`config.mk`:
```
export PLATFORM = asap7
export DESIGN_NAME = morse_key_decoder
export DESIGN_NICKNAME = d
export VERILOG_FILES = /design/src/rtl/morse_key_decoder.sv
export SDC_FILE = /design/constraint.sdc
export NUM_CORES = 1
export LEC_CHECK = 0
export BUFFER_PORTS_ARGS = -buffer_cell BUFx2_ASAP7_75t_R
export CORE_MARGIN = 1.5
export CORE_UTILIZATION = 51
export CORNER = WC
export CTS_CLUSTER_SIZE = 8
export DETAILED_ROUTE_END_ITERATION = 12
export PLACE_DENSITY_LB_ADDON = 0.25
export RECOVER_POWER = 50
export SLEW_MARGIN = 20
export SYNTH_ARGS = -nofsm -noshare
export SYNTH_HDL_FRONTEND = slang
export SYNTH_SLANG_ARGS = --single-unit
```
`constraint.sdc`:
```
# times in ps, capacitances in fF
create_clock -name clk -period 1380 [get_ports clk]
set_clock_uncertainty 20 [all_clocks]
set_input_delay 276 -clock clk [delete_from_list [all_inputs] [get_ports clk]]
set_output_delay 276 -clock clk [all_outputs]
set_load 5 [all_outputs]
```
`src/rtl/morse_key_decoder.sv`:
```
// Morse key decoder: times key presses/releases in ms ticks, builds a dot/dash code, emits it on a letter gap.
// Latency: key edge acts 3 clocks after key_in moves; pulses are registered. No backpressure; pulses are fire-and-forget.
module morse_key_decoder #(
    parameter int DASH_MS       = 300,
    parameter int LETTER_GAP_MS = 700,
    parameter int MAX_PRESS_MS  = 2000
) (
    input  logic       clk,
    input  logic       rst,
    input  logic       enable,
    input  logic       ms_tick,
    input  logic       key_in,
    output logic [4:0] code_out,
    output logic [2:0] len_out,
    output logic       letter_valid,
    output logic       error
);

    localparam logic [11:0] DASH_T = 12'(DASH_MS);
    localparam logic [11:0] GAP_T  = 12'(LETTER_GAP_MS);
    localparam logic [11:0] MAX_T  = 12'(MAX_PRESS_MS);

    typedef enum logic [1:0] {
        IDLE,
        PRESS,
        GAP,
        WAIT_RELEASE
    } state_t;

    state_t      state_q, state_d;
    logic        key_meta_q, key_s_q, key_prev_q;
    logic [11:0] cnt_q, cnt_d, cnt_tick;
    logic [4:0]  buf_q, buf_d;
    logic [2:0]  nsym_q, nsym_d;
    logic [4:0]  code_q, code_d;
    logic [2:0]  len_q, len_d;
    logic        valid_q, valid_d;
    logic        err_q, err_d;
    logic        press_edge, release_edge, sym;

    assign press_edge   = key_s_q & ~key_prev_q;
    assign release_edge = ~key_s_q & key_prev_q;

    always_ff @(posedge clk or negedge rst) begin
        if (!rst) begin
            key_meta_q <= 1'b0;
            key_s_q    <= 1'b0;
            key_prev_q <= 1'b0;
        end else begin
            key_meta_q <= key_in;
            key_s_q    <= key_meta_q;
            key_prev_q <= key_s_q;
        end
    end

    always_ff @(posedge clk or negedge rst) begin
        if (!rst) begin
            state_q <= IDLE;
            cnt_q   <= '0;
            buf_q   <= '0;
            nsym_q  <= '0;
            code_q  <= '0;
            len_q   <= '0;
            valid_q <= 1'b0;
            err_q   <= 1'b0;
        end else begin
            state_q <= state_d;
            cnt_q   <= cnt_d;
            buf_q   <= buf_d;
            nsym_q  <= nsym_d;
            code_q  <= code_d;
            len_q   <= len_d;
            valid_q <= valid_d;
            err_q   <= err_d;
        end
    end

    // Saturating post-increment count; all thresholds compare against this value.
    always_comb begin
        cnt_tick = cnt_q;
        if (ms_tick && (cnt_q != 12'hFFF)) begin
            cnt_tick = cnt_q + 12'd1;
        end
    end

    always_comb begin
        state_d = state_q;
        buf_d   = buf_q;
        nsym_d  = nsym_q;
        code_d  = code_q;
        len_d   = len_q;
        valid_d = 1'b0;
        err_d   = 1'b0;
        sym     = 1'b0;

        case (state_q)
            IDLE: begin
                buf_d  = '0;
                nsym_d = '0;
                if (press_edge) begin
                    state_d = PRESS;
                end
            end
            PRESS: begin
                if (cnt_tick >= MAX_T) begin
                    err_d   = 1'b1;
                    buf_d   = '0;
                    nsym_d  = '0;
                    state_d = WAIT_RELEASE;
                end else if (release_edge) begin
                    sym = (cnt_tick >= DASH_T);
                    if (nsym_q == 3'd5) begin
                        err_d   = 1'b1;
                        buf_d   = '0;
                        nsym_d  = '0;
                        state_d = IDLE;
                    end else begin
                        buf_d   = {buf_q[3:0], sym};
                        nsym_d  = nsym_q + 3'd1;
                        state_d = GAP;
                    end
                end
            end
            GAP: begin
                // A press landing on the expiry cycle completes this letter and starts the next one.
                if (cnt_tick >= GAP_T) begin
                    code_d  = buf_q;
                    len_d   = nsym_q;
                    valid_d = 1'b1;
                    buf_d   = '0;
                    nsym_d  = '0;
                    state_d = press_edge ? PRESS : IDLE;
                end else if (press_edge) begin
                    state_d = PRESS;
                end
            end
            WAIT_RELEASE: begin
                if (!key_s_q) begin
                    state_d = IDLE;
                end
            end
            default: begin
                state_d = IDLE;
            end
        endcase

        if (!enable) begin
            state_d = IDLE;
            buf_d   = '0;
            nsym_d  = '0;
            code_d  = code_q;
            len_d   = len_q;
            valid_d = 1'b0;
            err_d   = 1'b0;
        end
    end

    always_comb begin
        cnt_d = '0;
        if (enable && (state_d == state_q) && ((state_q == PRESS) || (state_q == GAP))) begin
            cnt_d = cnt_tick;
        end
    end

    assign code_out     = code_q;
    assign len_out      = len_q;
    assign letter_valid = valid_q;
    assign error        = err_q;

endmodule

```
### Word level (Yosys, flattened, before mapping)

Cells that the tools add are included.
W data, S select, Z words.

| storage, ports and cells | value |
|---|---|
| output and inout bits | 10 |
| bits of input ports | 5 |
| word-level logic and storage cells | 67 |
| bits in registers | 35 |

| operators by class | value |
|---|---|
| add/subtract/negate cells | 2 |
| magnitude comparators | 3 |
| reductions and logical operators | 7 |
| muxes and demuxes | 31 |
| bitwise gates (word level) | 4 |
| eq/ne operators | 9 |

Operators with widths:

| cell | count |
|---|---|
| $mux W5 | 5 |
| $mux W12 | 2 |
| $mux W3 | 5 |
| $pmux W5 S3 | 1 |
| $mux W2 | 7 |
| $add A12 B1 Y12 const B | 1 |
| $ge A12 B10 Y1 const B | 1 |
| $ge A12 B11 Y1 const B | 1 |
| $ge A12 B9 Y1 const B | 1 |
| $ne A12 B12 Y1 const B | 1 |
| $mux W1 | 9 |
| $pmux W3 S3 | 1 |
| $pmux W2 S4 | 1 |
| $reduce_and A3 Y1 | 2 |
| $eq A2 B2 Y1 const B | 2 |
| $ne A4 B1 Y1 const B | 1 |
| $ne A4 B4 Y1 const B | 1 |
| $add A3 B1 Y3 const B | 1 |
| $eq A3 B3 Y1 const B | 1 |
| $logic_and A1 B1 Y1 | 3 |
| $ne A3 B3 Y1 const B | 1 |
| $and A1 B1 Y1 | 2 |
| $eq A2 B1 Y1 const B | 1 |
| $eq A2 B2 Y1 | 1 |
| other kinds (3) | 4 |

### Logic depth before layout (Yosys ltp)

Gate-level depths: netlist (run 1).

| logic depth | value |
|---|---|
| depth after elaboration | 11 |
| mapped depth | 10 |
| gate-level depth less buffers | 7 |

### Worst setup path before layout (run 1)

OpenSTA, ideal clock, no wires.

| timing | value |
|---|---|
| path type | input -> register |
| start | in ms_tick |
| end | reg nsym_q[2] |
| library setup time | 10.9 ps |
| required time | 1349.1 ps |
| path slack | 681.9 ps |
| cell stages on the path | 10 |
| path buffers | 3 |
| data arrival time | 667.1 ps |
| cells stage by stage | INVx1 OR4x1 BUFx6f AO21x1 BUFx6f AND3x2 OR3x2 OR2x2 AO32x1 BUFx3 |

| on the way | value |
|---|---|
| cells in the longest elaborated chain, start to end | 6 |
| elaborated cells between the ends (all ways) | 10 |
| classes of those cells | order compare: 2; eq/ne: 2; mux: 4; reduce/logical: 2 |

Ends and longest elaborated chain:

| what | RTL line | text |
|---|---|---|
| start: declaration | 11 | `input logic ms_tick,` |
| $logic_and A1 B1 Y1 (*) | 81 | `if (ms_tick && (cnt_q != 12'hFFF)) begin` |
| $mux W12 (*) | 81 |  |
| $ge A12 B11 Y1 | 105 | `if (cnt_tick >= MAX_T) begin` |
| $mux W3 | 105 |  |
| $pmux W3 S3 | 96 | `case (state_q)` |
| $mux W3 | 147 | `if (!enable) begin` |
| end signal: assignment | 70 | `nsym_q <= nsym_d;` |
| end: declaration | 34 | `logic [2:0] nsym_q, nsym_d;` |

Every way passes the cells marked *; elsewhere a longest branch is shown, timed or not.
A chain may end at the register's enable or synchronous reset.

### Worst setup path in the final report (run 1)

| timing | value |
|---|---|
| start | in ms_tick |
| end | reg code_q[4] (netlist: code_out[4]) |

| on the way | value |
|---|---|
| cells in the longest elaborated chain, start to end | 4 |

Ends and longest elaborated chain:

| what | RTL line | text |
|---|---|---|
| $logic_and A1 B1 Y1 | 81 |  |
| $mux W12 | 81 |  |
| $ge A12 B10 Y1 | 126 | `if (cnt_tick >= GAP_T) begin` |
| $reduce_and A3 Y1 (no source line) | -- |  |
| end signal: assignment | 71 | `code_q <= code_d;` |
| end: declaration | 35 | `logic [4:0] code_q, code_d;` |

No other way between the ends.

==> impl_results.md, run 1 <==
* Share of layout cells above drive strength 1 at about 28%
* Clock Path Buffers at 2
* Critical register-to-register path endpoint: code_out[4]
* GRT overflow at 0
* Synth warn at 1
* # IOs at 15
* Syn_area_per_cell at 0.139 sq um
* Synth cell count leaders: DFFASRHQNx1, INVx1, NAND2x1
* 1st-pass router iterations at 2
* Final Max Tran Viols at 0
* Worst Hold Path Cells at 1
* Final Hold Vio Count at 0
* Crit path from: ms_tick
* Die ar. at 108 sq um
* Gr usage total at 5.07%
* Total power at between 30 and 40 uW
* Worst R2R Setup Slack at ~780 ps
* Period utilization at 49.4%
* DR DRC count at 0
* Setup TNS at 0 ps
* Largest family of logic cells by synthesized area: simple AND/OR/NAND/NOR gates
* Avg Vias per Cell at 5.98
* Yosys cell types at 32
* Final setup vio count at 0
* Post-CTS Hold Fix Bufs at 0
* Total number of vias at 1,793
* Initial core utilization at 51.9%
* DIE WIDTH at approximately 10 um
* Kind of critical path: primary input to register
* Crit path max fanout at 17
* Critical Path Source Type: primary input
* Root buffer cell: BUFx2
* Worst Hold Path EP: key_s_q
* GR Util M3 at slightly above 10%
* Final Routed Wirelength at 417 um
* Clock sink total at 34
* CTS tree: done
* I/O Buffers at 14
* DRT iter0 DRCs at 80
* Share of the synthesized area in the top cell type at 46.0%
* Chip height at 10.4 um
* Clock slew at reported path FFs at approximately 46 ps
* Status: finished clean
* Compound-gate portion of the synthesized area at 15.3%
* Final GP Congestion at 0.507
* Hold_sp: key_meta_q
* Yosys reg bits at 34
* Hpwl dp at 307 um
* Pwr/cell area at 997 nW/um^2
* Area growth, synth to finish at 13.8%
* Minimum clock period at 682 ps
* Syn Inst Count at between 200 and 250
* Cell taking the most area after synthesis: DFFASRHQNx1
* Final instance area at 31.9 sq um
* RSZ-0062 raised after global routing: false
* Synth Flop Type: DFFASRHQNx1
* Vias in the first global route at ~1,600
* Worst r2r path cells at 6
* Post-synthesis xor/xnor area fraction at 3.44%
* Core ar. at around 54 sq um
* Ant. Diodes at 0
* Row Count at 27
* Global routing's busiest layer: M2
* Worst Hold Class: register to register
* Pleak at 325 nW
* Reg2Reg Launch Point: cnt_q[1]
* First-pass GRT wire length at 730 um
* Routing usage on M4 at 1.73%
* Worst EP arrival at 709 ps
* Final Util at 59.1%
* Rel. slew slack at 30.1%
* Ys async rst share at 100%
* CTS Buf Count at 5
* Wirelength per Cell at 1.39 um
* Worst skew pair latency at 76 ps
* Net count reported at finish at 250
* M2 usage at 11.2%
* Critical path required time at 1406 ps
* Top post-synthesis cells by area: DFFASRHQNx1, NAND2x1, AND2x2
* Simple-Gate Fraction of Synth Area at a little over a quarter
* Maxcap violations at 0
* DP Area at between 30 and 40 sq um
* Adder-Cell Fraction of Synth Area at 0%
* Post-CTS Resized at 0
* Most frequent cell after synthesis: DFFASRHQNx1
* H-tree depth at 2
* Max VDD drop at 0.309 mV
* Worst-margin pin slew at 224 ps
* Element type at the critical path end: register
* Fmax at 1.47 GHz
* Post-Syn Area at 28.0 sq um
* Pin count of the biggest net entering global routing at 35
* Sequential fraction of the synthesis area at 46.0%
* Setup repair bufs after CTS at 0
* Post-DRT Antenna Nets at 0
==> power breakdown <==
| part | internal (mW) | switching [mW] |
|---|---|---|
| sequential | 0.0130 | 0.000201 |
| clock | 0.00770 | 0.00727 |
| combinational | 0.00102 | 0.00221 |
==> layout make-up <==
| type | instances | area (sq um) |
|---|---|---|
| fillers | 304 | 22.1 |
| flip-flops and latches | 34 | 12.9 |
| multi-input cells | 127 | 12.8 |
| well taps | 54 | 1.57 |
| tie cells | 34 | 1.49 |
| inverters | 29 | 1.27 |
| repair buffers | 14 | 1.02 |
| clock buffers | 8 | 0.816 |
==> cell families after synthesis <==
family | after synthesis
and+or+nand+nor | 83
other | 1
AOI/OAI and AO/OA | 38
DFF | 34
buffers and inverters | 39
xor gates and xnor gates | 6
==> worst max-delay path, stage by stage <==
cell and delay, ps:
BUFx2 25, INVx1 32, OR4x1 102, OA211x2 67, AND3x1 32, AOI21x1 102
OA21x2 68
==> through the flow <==
step / hold WS, ps / setup WS (ps) / cells
after CTS: 48.7 / 703 / 300
after global placement: 47.7 / 622 / 292
after floorplan: 47.2 / 682 / 234
after global routing: 51.3 / 690 / 300
after detailed placement: 49.6 / 619 / 292
final: 47.4 / 698 / 300
==> cell usage in the layout (no fill, tap or decap) <==
cell type / count
OR3x2: 1
BUFx8: 1
NAND3x1: 1
BUFx10: 1
AND3x1: 15
OR4x1: 5
INVx1: 29
AND4x1: 1
AO32x1: 1
OA21x2: 11
OA211x2: 5
OAI21x1: 4
AND3x2: 1
AOI21x1: 1
NOR3x1: 1
BUFx2: 20
AND2x2: 16
AO211x2: 1
NOR2x1: 9
OR2x2: 4
AND5x1: 1
OA31x2: 1
OR3x1: 9
DFFASRHQNx1: 34
XNOR2x2: 3
TIEHIx1: 34
AO22x1: 3
AO21x1: 10
AO221x1: 1
OR5x1: 1
XOR2x2: 3
NAND2x1: 18
==> worst max-delay path by stage <==
| stage | end | slack, ps | cells past startpoint |
|---|---|---|---|
| finish | code_out[4] | 698 | 7 |
| global route | code_out[4] | 690 | 7 |
| CTS | code_out[4] | 703 | 7 |
| detailed placement | code_out[0] | 619 | 7 |
| global placement | code_out[0] | 622 | 7 |
| floorplan | nsym_q[2] | 682 | 10 |
==> per-layer routing <==
layer  routed length, um  part of all wire [%]
M2                   169                    41
M3                   209                    50
M4                    27                   6.5
M5                    10                   2.4
M6                     0                     0
M7                     0                     0
==> flip-flops by register name, indices dropped and copies added, names as in the netlist <==
| register | count |
|---|---|
| cnt_q | 11 |
| code_out | 5 |
| len_out | 3 |
| letter_valid | 1 |
| key_prev_q | 1 |
| error | 1 |
| key_s_q | 1 |
| key_meta_q | 1 |
| buf_q | 5 |
| nsym_q | 3 |
| state_q | 2 |
Note: power is estimated with default switching activity, not from simulation.
==> run 2: changes to the inputs <==
==> constraint.sdc (replaced) <==
# times in ps, capacitances in fF
create_clock -name clk -period 706 [get_ports clk]
set_clock_uncertainty 20 [all_clocks]
set_input_delay 141.2 -clock clk [delete_from_list [all_inputs] [get_ports clk]]
set_output_delay 141.2 -clock clk [all_outputs]
set_load 5 [all_outputs]
==> run 2 against run 1 <==
Net effect: cell area unchanged; die area unchanged; wire length increased by 0.24%; sequential share of layout area unchanged; worst hold slack got worse by 7.8 ps; sequential power increased by 95%; count of clock-buffer cells in the layout unchanged; via count decreased by 2.3%; register-to-register slack got worse by 680 ps; critical path type is now register to register; utilization unchanged; first-iteration DRC count increased by 1.3%; worst setup slack got worse by 600 ps.
==> impl_results.md, run 2 (synthesized netlist as in run 1, its figures left out) <==
* Post-CTS Resized at 0 (unchanged)
* Clock Path Buffers at 2 (unchanged)
* Final Hold Vio Count at 0 (unchanged)
* Worst Hold Class: primary input to register
* # IOs at 15 (unchanged)
* Worst skew pair latency at 76 ps (about the same)
* Critical Path Source Type: register
* Die ar. at 108 sq um (unchanged)
* Net Sw Frac at 30.6% (+0.14 points)
* Vias in the first global route at 1,692 (+3.2%)
* Worst R2R Setup Slack at 102 ps (-675 ps)
* Final GP Congestion at 0.504 (-0.55%)
* Most frequent cells in the layout: DFFASRHQNx1, TIEHIx1, INVx1
* Rel. slew slack at 30.7% (+0.54 points)
* Net count reported at finish at 250 (unchanged)
* Fill count at 330 (+8.6%)
* Kind of critical path: register to register
* Minimum clock period at 604 ps
* Period utilization at ~86%
* Final Max Tran Viols at 0 (unchanged)
* Root buffer cell: BUFx2
* Setup TNS at 0 ps (unchanged)
* H-tree depth at 2 (unchanged)
* CTS tree: done
* Biggest register: cnt_q
* CTS Buf Count at 5 (unchanged)
* Max VDD drop at 0.463 mV (+50%)
* Share of layout cells above drive strength 1 at 27.6% (unchanged)
* Worst EP arrival at 634 ps (-74 ps)
* Worst r2r path cells at 6 (unchanged)
* Initial core utilization at 51.9% (unchanged)
* Final setup vio count at 0 (unchanged)
* Post-CTS Hold Fix Bufs at 0 (unchanged)
* Clock slew at reported path FFs at 46 ps (about the same)
* Post-DRT Antenna Nets at 0 (unchanged)
* Switch Pwr at 18.9 uW (+95%)
* Total power at 61.8 uW (+94%)
* DIE WIDTH at 10.4 um (unchanged)
* Area growth, synth to finish at 13.8% (unchanged)
* Core ar. at 53.9 sq um (unchanged)
* First-pass GRT wire length at 744 um (+1.9%)
* Ant. Diodes at 0 (unchanged)
* Clock power share at 47.4% (+0.2 points)
* Crit path max fanout at 17 (unchanged)
* Worst-margin pin slew at 222 ps (-1.73 ps)
* Hpwl dp at 304 um (-0.94%)
* Critical path required time at 736 ps (-671 ps)
* Critical register-to-register path endpoint: code_out[4]
* Status: finished clean
* Gr usage total at 5.15% (+0.084 points)
* Pint at 42.5 uW (+95%)
* Wirelength per Cell at 1.39 um (+0.24%)
* Pin count of the biggest net entering global routing at 35 (unchanged)
* Crit path from: cnt_q[1]
* Row Count at 27 (unchanged)
* Flop pwr share at 42.0% (about the same)
* Pwr/cell area at 1940 nW/um^2 (+94%)
* 1st-pass router iterations at 3 (+1)
* DR DRC count at 0 (unchanged)
* RSZ-0062 raised after global routing: false
* DRT iter0 DRCs at 81 (+1.3%)
* Setup repair bufs after CTS at 0 (unchanged)
* Comb power frac at 10.6% (-0.4 points)
* Reg2Reg Launch Point: cnt_q[1]
* Fmax at between 1.5 and 2 GHz
* Element type at the critical path end: register
* Pleak at 325 nW (unchanged)
* Chip height at 10.4 um (unchanged)
* I/O Buffers at 14 (unchanged)
* Clock sink total at 34 (unchanged)
* Max reg flops at 11 (unchanged)
* Final Routed Wirelength at 418 um (+0.24%)
* Maxcap violations at 0 (unchanged)
* Crit path to: code_out[4]
* Avg Vias per Cell at 5.84 (-2.3%)
* Total number of vias at 1,752 (-2.3%)
* GRT overflow at 0 (unchanged)
## run 2: cell counts in the layout (fill, tap and decap cells not counted)
No cell type changed its count.
## run 2: metal layers
layer  vias up  GRT usage (%)  wire (um)
M6           0              0          0
M7           -              0          0
M1         714              -          -
M4          15           1.62         29
M2         946           11.2        166
M3          77           10.5        209
M5           0           1.67         12
## run 2: area by class of cell
class | instances | area [sq um] | share of cell area, %
flip-flops and latches | 34 | 12.9 | 40.4
multi-input cells | 127 | 12.8 | 40.2
clock buffers | 8 | 0.816 | 2.56
repair buffers | 14 | 1.02 | 3.20
well taps | 54 | 1.57 | 4.94
inverters | 29 | 1.27 | 3.98
tie cells | 34 | 1.49 | 4.67
## run 2: worst min path at each step
stage               start          to  slack [ps]  depth (start not counted)
3_3_place_gp   key_meta_q     key_s_q          48                          1
3_5_place_dp   key_meta_q     key_s_q          49                          1
4_1_cts            key_in  key_meta_q          36                          1
5_1_grt            key_in  key_meta_q          31                          1
2_1_floorplan  key_meta_q     key_s_q          47                          1
6_report           key_in  key_meta_q          40                          1
## run 2: metrics by stage
| step | hold slack [ps] | utilization (%) | std cells | area (sq um) | setup WS, ps |
|---|---|---|---|---|---|
| global route | 30.8 | 59.1 | 300 | 31.9 | 80.4 |
| finish | 39.7 | 59.1 | 300 | 31.9 | 102 |
| CTS | 35.6 | 59.1 | 300 | 31.9 | 102 |
| detailed placement | 49.4 | 57.6 | 292 | 31.1 | 76.8 |
| floorplan | 47.2 | - | 234 | 29.5 | 143 |
| global placement | 47.6 | 57.6 | 292 | 31.1 | 82.4 |
## run 2: critical path, cell delays in order, from the launching register on
cell         delay (ps)
DFFASRHQNx1         126
OR2x2                54
OR4x1               102
OA211x2              68
AND3x1               34
AOI21x1             104
OA21x2               68
## run 2: power by group through the flow
stage	Clock (mW)	Sequential, mW	Combinational [mW]
after floorplan	0	0.0267	0.00516
after global placement	0	0.0268	0.00651
after detailed placement	0	0.0268	0.00654
after CTS	0.0299	0.0260	0.00655
after global routing	0.0315	0.0260	0.00704
final	0.0293	0.0260	0.00653
